[src/rtl/wb_stage_pkg.sv]
// Shared encodings for the write-back stage: load types, error codes, FSM states.
package wb_stage_pkg;

    localparam logic [2:0] LT_LW  = 3'b000;
    localparam logic [2:0] LT_LH  = 3'b001;
    localparam logic [2:0] LT_LHU = 3'b010;
    localparam logic [2:0] LT_LB  = 3'b011;
    localparam logic [2:0] LT_LBU = 3'b100;

    localparam logic [1:0] ERR_NONE     = 2'b00;
    localparam logic [1:0] ERR_MISALIGN = 2'b01;
    localparam logic [1:0] ERR_TIMEOUT  = 2'b10;

    typedef enum logic [1:0] {
        S_IDLE     = 2'd0,
        S_WAIT_MEM = 2'd1,
        S_WRITE    = 2'd2
    } wb_state_t;

    typedef struct packed {
        logic [4:0] rd;
        logic       we;
        logic [2:0] lt;
        logic [1:0] addr_lo;
    } ld_req_t;

    // Unknown load types behave as LW, so they need word alignment too.
    function automatic logic is_misaligned(input logic [2:0] lt, input logic [1:0] addr_lo);
        case (lt)
            LT_LB, LT_LBU: return 1'b0;
            LT_LH, LT_LHU: return addr_lo[0];
            default:       return addr_lo != 2'b00;
        endcase
    endfunction

endpackage

[src/rtl/wb_stage_load_extract.sv]
// Big-endian byte/halfword/word extraction with sign or zero extension.
module load_extract
    import wb_stage_pkg::*;
(
    input  logic [31:0] mem_rdata,
    input  logic [2:0]  load_type,
    input  logic [1:0]  addr_lo,
    output logic [31:0] data
);

    logic [3:0][7:0]  lanes;
    logic [1:0][15:0] halves;
    logic [7:0]       b;
    logic [15:0]      h;

    assign lanes  = mem_rdata;
    assign halves = mem_rdata;
    // Address lane 0 is the most significant byte, hence the reversed index.
    assign b = lanes[2'd3 - addr_lo];
    assign h = halves[~addr_lo[1]];

    always_comb begin
        data = mem_rdata;
        case (load_type)
            LT_LB:   data = {{24{b[7]}}, b};
            LT_LBU:  data = {24'd0, b};
            LT_LH:   data = {{16{h[15]}}, h};
            LT_LHU:  data = {16'd0, h};
            default: data = mem_rdata;
        endcase
    end

endmodule

[src/rtl/wb_stage.sv]
// Write-back stage: accepts ALU results or loads, waits for load data, and
// drives a registered one-cycle register-file write with forwarding/error status.
module wb_stage
    import wb_stage_pkg::*;
#(
    parameter int MEM_TIMEOUT = 16,
    parameter int CNT_W       = 32
) (
    input  logic             clk,
    input  logic             reset,
    input  logic             in_valid,
    output logic             in_ready,
    input  logic [4:0]       in_rd,
    input  logic             in_regwrite,
    input  logic             in_memtoreg,
    input  logic [2:0]       in_load_type,
    input  logic [31:0]      in_alu_result,
    input  logic             mem_rdata_valid,
    input  logic [31:0]      mem_rdata,
    output logic [4:0]       Write_Reg_Num,
    output logic [31:0]      Write_Data,
    output logic             regwrite,
    output logic             fwd_valid,
    output logic [4:0]       fwd_rd,
    output logic [1:0]       wb_err,
    output logic [CNT_W-1:0] retire_count
);

    localparam int TW = (MEM_TIMEOUT > 1) ? $clog2(MEM_TIMEOUT) : 1;
    localparam logic [TW-1:0] TLAST = TW'((MEM_TIMEOUT > 0) ? MEM_TIMEOUT - 1 : 0);

    wb_state_t   state;
    ld_req_t     cap;
    logic [TW-1:0] tcnt;
    logic [31:0] ld_data;
    logic        xfer;
    logic        in_we;

    load_extract u_extract (
        .mem_rdata (mem_rdata),
        .load_type (cap.lt),
        .addr_lo   (cap.addr_lo),
        .data      (ld_data)
    );

    assign in_ready = (state == S_IDLE) || (state == S_WRITE);
    assign xfer     = in_valid && in_ready;
    assign in_we    = in_regwrite && (in_rd != 5'd0);

    always_ff @(posedge clk or negedge reset) begin
        if (!reset) begin
            state         <= S_IDLE;
            cap           <= '0;
            tcnt          <= '0;
            regwrite      <= 1'b0;
            Write_Reg_Num <= '0;
            Write_Data    <= '0;
            fwd_valid     <= 1'b0;
            fwd_rd        <= '0;
            wb_err        <= ERR_NONE;
            retire_count  <= '0;
        end else begin
            regwrite <= 1'b0;
            wb_err   <= ERR_NONE;
            case (state)
                S_IDLE, S_WRITE: begin
                    state     <= S_IDLE;
                    fwd_valid <= 1'b0;
                    if (xfer) begin
                        if (!in_memtoreg) begin
                            state         <= S_WRITE;
                            Write_Data    <= in_alu_result;
                            Write_Reg_Num <= in_rd;
                            regwrite      <= in_we;
                            retire_count  <= retire_count + CNT_W'(1);
                            fwd_valid     <= in_we;
                            if (in_we) fwd_rd <= in_rd;
                        end else if (is_misaligned(in_load_type, in_alu_result[1:0])) begin
                            wb_err <= ERR_MISALIGN;
                        end else begin
                            state       <= S_WAIT_MEM;
                            cap.rd      <= in_rd;
                            cap.we      <= in_we;
                            cap.lt      <= in_load_type;
                            cap.addr_lo <= in_alu_result[1:0];
                            tcnt        <= '0;
                            fwd_valid   <= in_we;
                            if (in_we) fwd_rd <= in_rd;
                        end
                    end
                end
                S_WAIT_MEM: begin
                    // Data arriving on the last allowed cycle still wins over the timeout.
                    if (mem_rdata_valid) begin
                        state         <= S_WRITE;
                        Write_Data    <= ld_data;
                        Write_Reg_Num <= cap.rd;
                        regwrite      <= cap.we;
                        retire_count  <= retire_count + CNT_W'(1);
                    end else if (MEM_TIMEOUT != 0 && tcnt == TLAST) begin
                        state     <= S_IDLE;
                        wb_err    <= ERR_TIMEOUT;
                        fwd_valid <= 1'b0;
                    end else begin
                        tcnt <= tcnt + TW'(1);
                    end
                end
                default: state <= S_IDLE;
            endcase
        end
    end

endmodule
[config.mk]
export PLATFORM = ihp-sg13g2
export DESIGN_NAME = wb_stage
export DESIGN_NICKNAME = d
export VERILOG_FILES = /design/src/rtl/wb_stage_pkg.sv /design/src/rtl/wb_stage_load_extract.sv /design/src/rtl/wb_stage.sv
export SDC_FILE = /design/constraint.sdc
export NUM_CORES = 1
export LEC_CHECK = 0
export ABC_CLOCK_PERIOD_IN_PS = 1900
export BUFFER_PORTS_ARGS = -buffer_cell sg13g2_buf_4
export CORE_MARGIN = 20
export CORE_UTILIZATION = 44
export CTS_CLUSTER_SIZE = 4
export DETAILED_ROUTE_END_ITERATION = 16
export PLACE_DENSITY = 0.78
export SYNTH_ARGS = -nofsm -noshare
export SYNTH_HDL_FRONTEND = slang
export SYNTH_SLANG_ARGS = --single-unit
[constraint.sdc]
create_clock -name clk -period 1.9 [get_ports clk]
set_clock_uncertainty 0.05 [all_clocks]
set_input_delay 0.475 -clock clk [delete_from_list [all_inputs] [get_ports clk]]
set_output_delay 0.475 -clock clk [all_outputs]
set_load 0.01 [all_outputs]
==> impl_metrics.toml, run 1 <==
[outcome]
status = "finished with violations"
failed_checks = "max-fanout violations"

[sta]
max_freq_mhz = 625
post-route-period-util = 0.842
setup_violations = 0
report.final.slew_viol_count = 0
setup_ws_ns = 0.299
rsz0062_at_grt = "no"
slew_headroom = 0.827
setup_tns_ns = 0
tightestPinTransition_ns = 0.433
fanout_violations = 1
period_needed_ns = 1.60
hold_viol = 0
hold_ws_ns = 0.230

[clock_network]
cts_root_buffer = "buf_8"
cts_setup_buffers = 0
cts_resized = 0
cts_sinks = 95
clk_pin_slew_ns = 0.03
insertion_delay_ns = 0.29
cts_buffers = 17
cts_tree = "built"
cts_hold_buf = 0
max-clock-path-buffers = 2
cts-htree-levels = 4

[min_path]
hold_path.class = "register to register"
hp-start = "retire_count[31]"

[setup_path]
r2r_start = "cap[4]"
crit_buf_inv = 1
slowest_stage = "a22oi_1"
cp.required_ns = 2.00
crit_path_max_fanout = 8
path_cells = "buf_1, nor2b_1, a22oi_1, o21ai_1, a221oi_1, nor3_1"
slowest_delay_ns = 0.31
critPathLaunch = "cap[4]"
critPathTopFamily = "compound AO/OA/AOI/OAI gates"
crit_path_end_kind = "register"
path_class = "register to register"
cp.arrival_ns = 1.70
startpoint_type = "register"

[route]
drt_pass1_iterations = 5
via_per_inst = 6.45
route.detailed.drc = 0
wirelength_mm = 23.6
final_antenna_net_count = 0
vias = 4876
wl_per_cell_um = 31.3
drtIter0Drc = 343

[final_layout]
final_cell_mix = "buf_4, dfrbpq_1, o21ai_1, buf_1, a21oi_1"
diodes = 0
drive_gt1_frac = 0.257
mostFrequentLayoutCell = "buf_4"
final_cells = 756
area_growth_pct = 33.0
nets = 835

[global_routing]
grt_antenna_before_repair = 0
grt_pass1_wl_mm = 35.5
grt_max_degree = 17
grt.total_usage = 0.0919
grt_overflow = 0
grt_pass1_vias = 4938

[place]
gp_congestion = 0.554
port_buffers = 156
pre_cts_ws_ns = 0.109
dp_hpwl_mm = 19.4
place_inst = 738

[synth]
ys_warn_count = 1
ys_types = 36
ys_seq_area_frac = 0.496
synthesis.area_um2 = 9380
synthCells = 560
syn_avg_cell_area_um2 = 16.8
ys_seq_elements = 95
synth_fp_nets = 638

[die]
initial_core_util = 0.461
ios = 157
die_area_um2 = 34600
die_h_um = 186
n_tap_cell = 0
die_w_um = 186
coreArea_um2 = 20300
num_rows = 37

[power_and_ir_drop]
leakage_nw = 591
power.density_nw_per_um2 = 547
irDropWorstVdd_mv = 6.34

[run]
cap_violations = 0
[kinds of logic (layout without fill, tap and decap cells)]
family / after synthesis / after routing / share of synthesized area
buffers and inverters: 72 / 268 / 0.0617
DFF: 95 / 95 / 0.496
muxes: 30 / 30 / 0.0580
xor gates and xnor gates: 33 / 33 / 0.0511
AOI/OAI and AO/OA: 155 / 155 / 0.165
and+or+nand+nor: 175 / 175 / 0.168
[through the flow]
step	util	total power, mW	instance area (µm²)
detailed placement	0.576	4.98	11700
CTS	0.613	6.86	12500
global route	0.613	7.08	12500
global placement	0.576	4.91	11700
finish	0.613	6.82	12500
floorplan	-	4.19	9380
[state kept, by name, indices dropped and copies added (netlist names)]
register	count
Write_Reg_Num	5
retire_count	32
regwrite	1
cap	11
fwd_rd	5
Write_Data	32
wb_err	2
tcnt	4
fwd_valid	1
state	2
[synth_stat cells (all sizes together)]
cell | number | area (µm²)
buf | 45 | 423
nor2b | 15 | 140
mux2 | 30 | 544
nand3 | 14 | 127
xor2 | 15 | 218
xnor2 | 18 | 261
nand3b | 2 | 25.4
nand4 | 13 | 142
and3 | 1 | 12.7
dfrbpq | 95 | 4650
nor2 | 27 | 214
a221oi | 9 | 131
a21o | 18 | 229
inv | 27 | 156
nor3 | 31 | 296
or4 | 2 | 29.0
a22oi | 11 | 119
nand2b | 9 | 81.6
o21ai | 65 | 590
and2 | 8 | 72.6
or3 | 1 | 12.7
nor4 | 2 | 32.7
or2 | 2 | 18.1
a21oi | 52 | 483
nand2 | 45 | 327
and4 | 3 | 43.5
[power breakdown]
part / internal [mW] / switching [mW]
sequential: 3.23 / 0.233
combinational: 0.753 / 0.748
clock: 1.26 / 0.599
total: 5.24 / 1.58
[path summary, 6_finish.rpt]
path                       slack [ns]          endpoint  cells past startpoint
hold reg to reg                  0.23  retire_count[31]                      1
min in group asynchronous        0.35  Write_Reg_Num[4]                      1
max in group asynchronous        0.93    Write_Data[11]                      3
setup / recovery                 0.30     Write_Data[2]                      6
setup reg to reg                 0.30     Write_Data[2]                      6
hold / removal                   0.23  retire_count[31]                      1
[area by class of cell]
type / instances / area, µm²
inverters: 27 / 156
clock buffers: 17 / 749
flip-flops and latches: 95 / 4650
repair buffers: 223 / 2760
fillers: 1042 / 7870
multi-input cells: 393 / 4150
clock inverters: 1 / 5.44
[per-layer routing]
layer	global-route usage	wire length, µm	share of wire
Metal5	0	5	0.00021
Metal4	0	736	0.031
Metal3	0.148	10900	0.46
Metal2	0.229	12000	0.51
No activity file was read; power rests on OpenSTA's default activity.
==> run 2, diff against run 1 <==
ABC_AREA = 1   (was unset)
ABC_CLOCK_PERIOD_IN_PS = 1300   (was 1900)
PLACE_DENSITY = 0.82   (was 0.78)
clock period = 1.3 ns   (was 1.9 ns; I/O delays follow)
==> run 2 against run 1 <==
Effect of this change: the run ends with max-fanout violations, negative setup slack unresolved; global-route usage grew 0.75 points; critical path type unchanged; via count is 6.1% higher; sequential cell count is the same; power rose by 47%; worst hold slack worse by 0.051 ns; die area shrank 5.8%; area after synthesis fell by 7.4%; combinational power increased by 62%; critical endpoint is now retire_count[26]; clock power grew 47%; synthesized cell count rose by 1.3%.
==> impl_metrics.toml, run 2 <==
[synth]
synth_area_leader_cell = "dfrbpq_1"
ys_warn_count = 1
ys_types = 24
synth_fp_nets = 645
synthesis.area_um2 = 8690
synth_commonest_cells = "dfrbpq_1, o21ai_1, nand2_1"
synth_area_leaders = "dfrbpq_1, o21ai_1, a21oi_1"
synthFlopType = "dfrbpq_1"
ys_seq_elements = 95
ys_seq_area_frac = 0.536
yosysMostFrequentCell = "dfrbpq_1"
synthCells = 567
syn_avg_cell_area_um2 = 15.3
synth_top_cell_area_share = 0.536

[route]
wl_metal4_mm = 1.44
vias = 5173
wl_metal2_mm = 12.8
via_per_inst = 5.83
wl_metal3_mm = 10.1
drt_pass1_iterations = 4
route.detailed.drc = 0
final_antenna_net_count = 0
wirelength_mm = 24.4
drtIter0Drc = 241
wl_per_cell_um = 27.4

[sta]
report.final.slew_viol_count = 0
period_needed_ns = 1.75
setup_tns_ns = -5.87
max_freq_mhz = 572
post-route-period-util = 1.35
tightestPinTransition_ns = 0.238
setup_ws_ns = -0.449
hold_ws_ns = 0.178
rsz0062_at_grt = "yes"
slew_headroom = 0.905
fanout_violations = 1
hold_viol = 0
setup_violations = 41

[clock_network]
cts_sinks = 95
cts-htree-levels = 4
insertion_delay_ns = 0.30
cts_buffers = 17
cts_tree = "built"
clk_pin_slew_ns = 0.03
cts_root_buffer = "buf_8"
max-clock-path-buffers = 2

[die]
initial_core_util = 0.455
coreArea_um2 = 19100
n_tap_cell = 0
die_h_um = 181
num_rows = 36
ios = 157
die_area_um2 = 32600
die_w_um = 181

[global_routing]
grt_pass1_vias = 5271
grt_pass1_wl_mm = 37.3
grt_antenna_before_repair = 0
grt_overflow = 0
grt_max_degree = 17
grt.total_usage = 0.0994

[place]
dp_hpwl_mm = 18.7
gp_congestion = 0.613
port_buffers = 156
pre_cts_ws_ns = -0.501

[power_and_ir_drop]
irDropWorstVdd_mv = 12.6
leakage_nw = 489
power.density_nw_per_um2 = 753

[final_layout]
final_cell_mix = "buf_4, buf_1, dfrbpq_1, o21ai_1, nand2_1"
area_growth_pct = 53.8
final_util = 0.700
mostFrequentLayoutCell = "buf_4"
drive_gt1_frac = 0.330
nets = 967
largest_registers = "Write_Data (32), retire_count (32), cap (11)"
diodes = 0

[setup_path]
critPathLaunch = "state[1]"
cp.arrival_ns = 1.87
crit_path_end_kind = "register"
crit_path_max_fanout = 4
reg2reg_setup_slack_ns = -0.45
reg2reg_depth = 13
cp.required_ns = 1.42
r2r_start = "state[1]"
r2r_end = "retire_count[26]"
startpoint_type = "register"
path_class = "register to register"

[min_path]
hold_end = "cap[4]"
holdPathStages = 3
hold_path.class = "input port to register"
hp-start = "in_load_type[2]"

[outcome]
status = "finished with violations"
failed_checks = "max-fanout violations, negative setup slack"

[run]
cap_violations = 0
run 2: cell count changes after synthesis, moves of 15 or more:
cell,delta
inv_1,+46
nand2_1,+32
mux2_1,-23
nor3_1,-22
a21oi_1,+19
a21o_1,-18
nor2_1,+17
o21ai_1,+15
run 2: logic make-up (layout without fill, tap and decap cells):
family | Yosys count | after routing | synth area share
AND/OR/NAND/NOR | 186 | 186 | 0.177
AO/OA/AOI/OAI | 158 | 158 | 0.167
buffers and inverters | 99 | 420 | 0.0681
flip-flops | 95 | 95 | 0.536
XOR/XNOR | 22 | 22 | 0.0368
multiplexers | 7 | 7 | 0.0146
run 2: cell type report:
type,count,area (µm²)
inverter,72,423
fill,821,5710
multi-input combinational,373,3680
clock buffer,17,749
clock inverter,1,5.44
sequential,95,4670
timing repair buffer,330,3830
run 2: power breakdown:
| part | total (mW) | switching (mW) | internal (mW) |
|---|---|---|---|
| Sequential | 4.90 | 0.230 | 4.67 |
| Clock | 2.73 | 0.882 | 1.84 |
| Combinational | 2.43 | 1.21 | 1.22 |
| Total | 10.1 | 2.32 | 7.74 |
run 2: stage by stage:
step                power [mW]  instances  instance area (µm²)
finish                    10.1        888                13400
global route              10.4        888                13400
CTS                       9.86        887                13100
detailed placement        7.01        828                11900
global placement          6.91        828                11900
floorplan                 5.78        567                 8710
run 2: worst max-delay path by stage:
stage / cells after the start / endpoint
after floorplan: 11 / retire_count[28]
after global placement: 12 / retire_count[29]
after detailed placement: 12 / retire_count[29]
after CTS: 16 / retire_count[15]
after global routing: 13 / retire_count[26]
final: 13 / retire_count[26]
run 2: per-layer routing:
| layer | vias to the layer above | share of wire | global-route usage |
|---|---|---|---|
| Metal5 | - | 0 | 0 |
| Metal4 | 0 | 0.059 | 0.00439 |
| Metal3 | 203 | 0.41 | 0.147 |
| Metal2 | 2370 | 0.53 | 0.261 |
| Metal1 | 2600 | - | - |
run 2: critical path, cell delays in order, from the launching register on:
cell      delay, ns
dfrbpq_1       0.18
inv_2          0.03
nand3_1        0.09
nand2_1        0.08
nand2_2        0.07
nor3_2         0.12
nand4_1        0.18
buf_1          0.11
nor3_2         0.08
nand4_1        0.18
nor3_2         0.13
buf_2          0.12
nand4_1        0.10
a21oi_1        0.09
run 2: timing repair:
item / CTS / global route
hold buffers: 0 / 0
pin swaps: 18 / 30
setup endpoints to repair: 51 / 64
setup buffers: 46 / 29
gates resized for setup: 44 / 58
==> run 3, diff against run 2 <==
ABC_CLOCK_PERIOD_IN_PS = 1650   (was 1300)
CORE_UTILIZATION = 35   (was 44)
PLACE_DENSITY = 0.67   (was 0.82)
SYNTH_HIERARCHICAL = 1   (was unset)
clock period = 1.65 ns   (was 1.3 ns; I/O delays follow)
==> run 3 against run 2 <==
Effect of this change: maximum frequency is 7.4% higher; setup slack better by 0.47 ns; largest cell class unchanged; sequential cell count did not move; worst hold slack improved by 0.060 ns; routed wire length decreased by 8.6%; power decreased by 22%; first-iteration DRC count is 12% lower; the run ends with max-fanout violations unresolved; area after synthesis up 2.6%; global-route usage decreased by 2.4 points; die area grew 22%; sequential power is 21% lower; register-to-register slack improved by 0.47 ns; largest power group unchanged.
==> impl_metrics.toml, run 3 <==
[min_path]
holdPathStages = 1
hp-start = "retire_count[31]"
hold_path.class = "register to register"

[die]
coreArea_um2 = 24700
num_rows = 41
n_tap_cell = 0
die_h_um = 200
die_area_um2 = 39800
ios = 157
initial_core_util = 0.361
die_w_um = 200

[setup_path]
critPathLaunch = "retire_count[12]"
crit_buf_inv = 2
cp.required_ns = 1.77
cp.arrival_ns = 1.74
critPathTopFamily = "simple AND/OR/NAND/NOR gates"
reg2reg_depth = 10
startpoint_type = "register"
slowest_stage = "dfrbpq_2"
crit_top_cell = "nand4_1"
cp.depth = 10
slowest_delay_ns = 0.19
crit_path_max_fanout = 4
path_class = "register to register"
path_cells = "nand4_1, buf_2, nor2_2, nand4_1, nor3_2, nand4_1, nor3_2, buf_2, nand4_1, a21oi_1"
r2r_start = "retire_count[12]"
crit_path_end_kind = "register"
reg2reg_setup_slack_ns = 0.02

[synth]
syn_avg_cell_area_um2 = 15.5
synth-xor-area-share = 0.0342
synth_area_leader_cell = "dfrbpq_1"
synth_compound_area_frac = 0.126
synth_fp_nets = 652
synth_area_leaders = "dfrbpq_1, nand2_1, o21ai_1"
synth_commonest_cells = "nand2_1, dfrbpq_1, o21ai_1"
yosysMostFrequentCell = "nand2_1"
ys_seq_elements = 95
synthesis.area_um2 = 8910
ys_seq_area_frac = 0.522
synth_comb_area_leader = "simple AND/OR/NAND/NOR gates"
synth_top_cell_area_share = 0.522
synth_simple_gate_area_frac = 0.244
ys_types = 30
ys_warn_count = 4
muxShareOfSynthArea = 0.0206
synthCells = 574
synthFlopType = "dfrbpq_1"

[final_layout]
largest_registers = "Write_Data (32), retire_count (32), cap (11)"
stdcell_area_um2 = 12500
mostFrequentLayoutCell = "buf_4"
fillers = 1435
final_util = 0.507
diodes = 0
drive_gt1_frac = 0.286
multi_input_area_um2 = 3840
area_growth_pct = 40.4
final_cell_mix = "buf_4, nand2_1, o21ai_1, dfrbpq_1, buf_1"
nets = 898
register_area_um2 = 4670
final_cells = 819

[clock_network]
cts_root_buffer = "buf_8"
cts_buffers = 17
max-clock-path-buffers = 2
cts-htree-levels = 4
clk_pin_slew_ns = 0.03
cts_tree = "built"
insertion_delay_ns = 0.30
cts_sinks = 95

[route]
vias = 4682
route.detailed.drc = 0
drt_pass1_iterations = 4
wirelength_mm = 22.3
final_antenna_net_count = 0
wl_per_cell_um = 27.2
via_per_inst = 5.72
drtIter0Drc = 211

[sta]
rsz0062_at_grt = "yes"
slew_headroom = 0.868
period_needed_ns = 1.63
hold_viol = 0
fanout_violations = 1
report.final.slew_viol_count = 0
tightestPinTransition_ns = 0.332
setup_violations = 0
max_freq_mhz = 614
post-route-period-util = 0.987

[power_and_ir_drop]
power.density_nw_per_um2 = 626
irDropWorstVdd_mv = 4.60
leakage_nw = 853

[global_routing]
grt_pass1_vias = 4810
grt_pass1_wl_mm = 33.6
grt.total_usage = 0.0751
grt_max_degree = 17
grt_antenna_before_repair = 0
grt_overflow = 0

[outcome]
status = "finished with violations"
failed_checks = "max-fanout violations"

[place]
dp_hpwl_mm = 18.3
port_buffers = 156
gp_congestion = 0.534
place_area_um2 = 11500
place_inst = 784

[run]
cap_violations = 0
run 3: cell count changes after synthesis, sizes merged, moves of 9 or more:
cell,before,now
nand2,80,131
a21oi,69,25
nand2b,6,34
o21ai,80,89
inv,72,35
nor2,41,32
nand3,19,34
run 3: routing by layer:
layer | vias up | global-route usage | routed length [µm]
Metal3 | 102 | 0.116 | 9620
Metal4 | 0 | 0 | 650
Metal5 | - | 0 | 0
Metal1 | 2462 | - | -
Metal2 | 2118 | 0.193 | 12000
run 3: area by class of cell:
type,instances,share of cell area
flip-flops and latches,95,0.374
multi-input cells,417,0.307
repair buffers,254,0.243
clock buffers,17,0.0599
inverters,35,0.0162
clock inverters,1,0.000435
run 3: logic make-up after synthesis:
family,Yosys count
buf+inv,62
compound gates,122
simple gates,264
flops,95
mux,10
xor+xnor,21
run 3: through the flow:
| step | hold slack (ns) | power [mW] | TNS [ns] | setup slack (ns) |
|---|---|---|---|---|
| 2_1_floorplan | 0.219 | 4.81 | -0.910 | -0.242 |
| 3_3_place_gp | 0.224 | 5.65 | -0.708 | -0.100 |
| 3_5_place_dp | 0.229 | 5.69 | -1.32 | -0.180 |
| 4_1_cts | 0.240 | 7.89 | 0 | 0.00249 |
| 5_1_grt | 0.237 | 8.18 | -0.134 | -0.0675 |
| 6_report | 0.238 | 7.83 | 0 | 0.0217 |
run 3: worst paths after layout:
path / endpoint
max in group asynchronous: cap[7]
setup reg to reg: retire_count[30]
hold / removal: retire_count[31]
min in group asynchronous: retire_count[6]
setup / recovery: retire_count[30]
hold reg to reg: retire_count[31]
run 3: timing repair:
action                                  CTS  global route
resized for setup                         6            24
gates cloned                              0             0
pin swaps                                 9            16
hold buffers                              0             0
endpoints found under the setup margin    3            19
hold endpoints to repair                  0             0
setup buffers                             8            12
run 3: where the power goes:
part / switching [mW] / internal, mW
Clock: 0.688 / 1.45
Sequential: 0.197 / 3.69
Combinational: 0.875 / 0.921
Total: 1.76 / 6.07
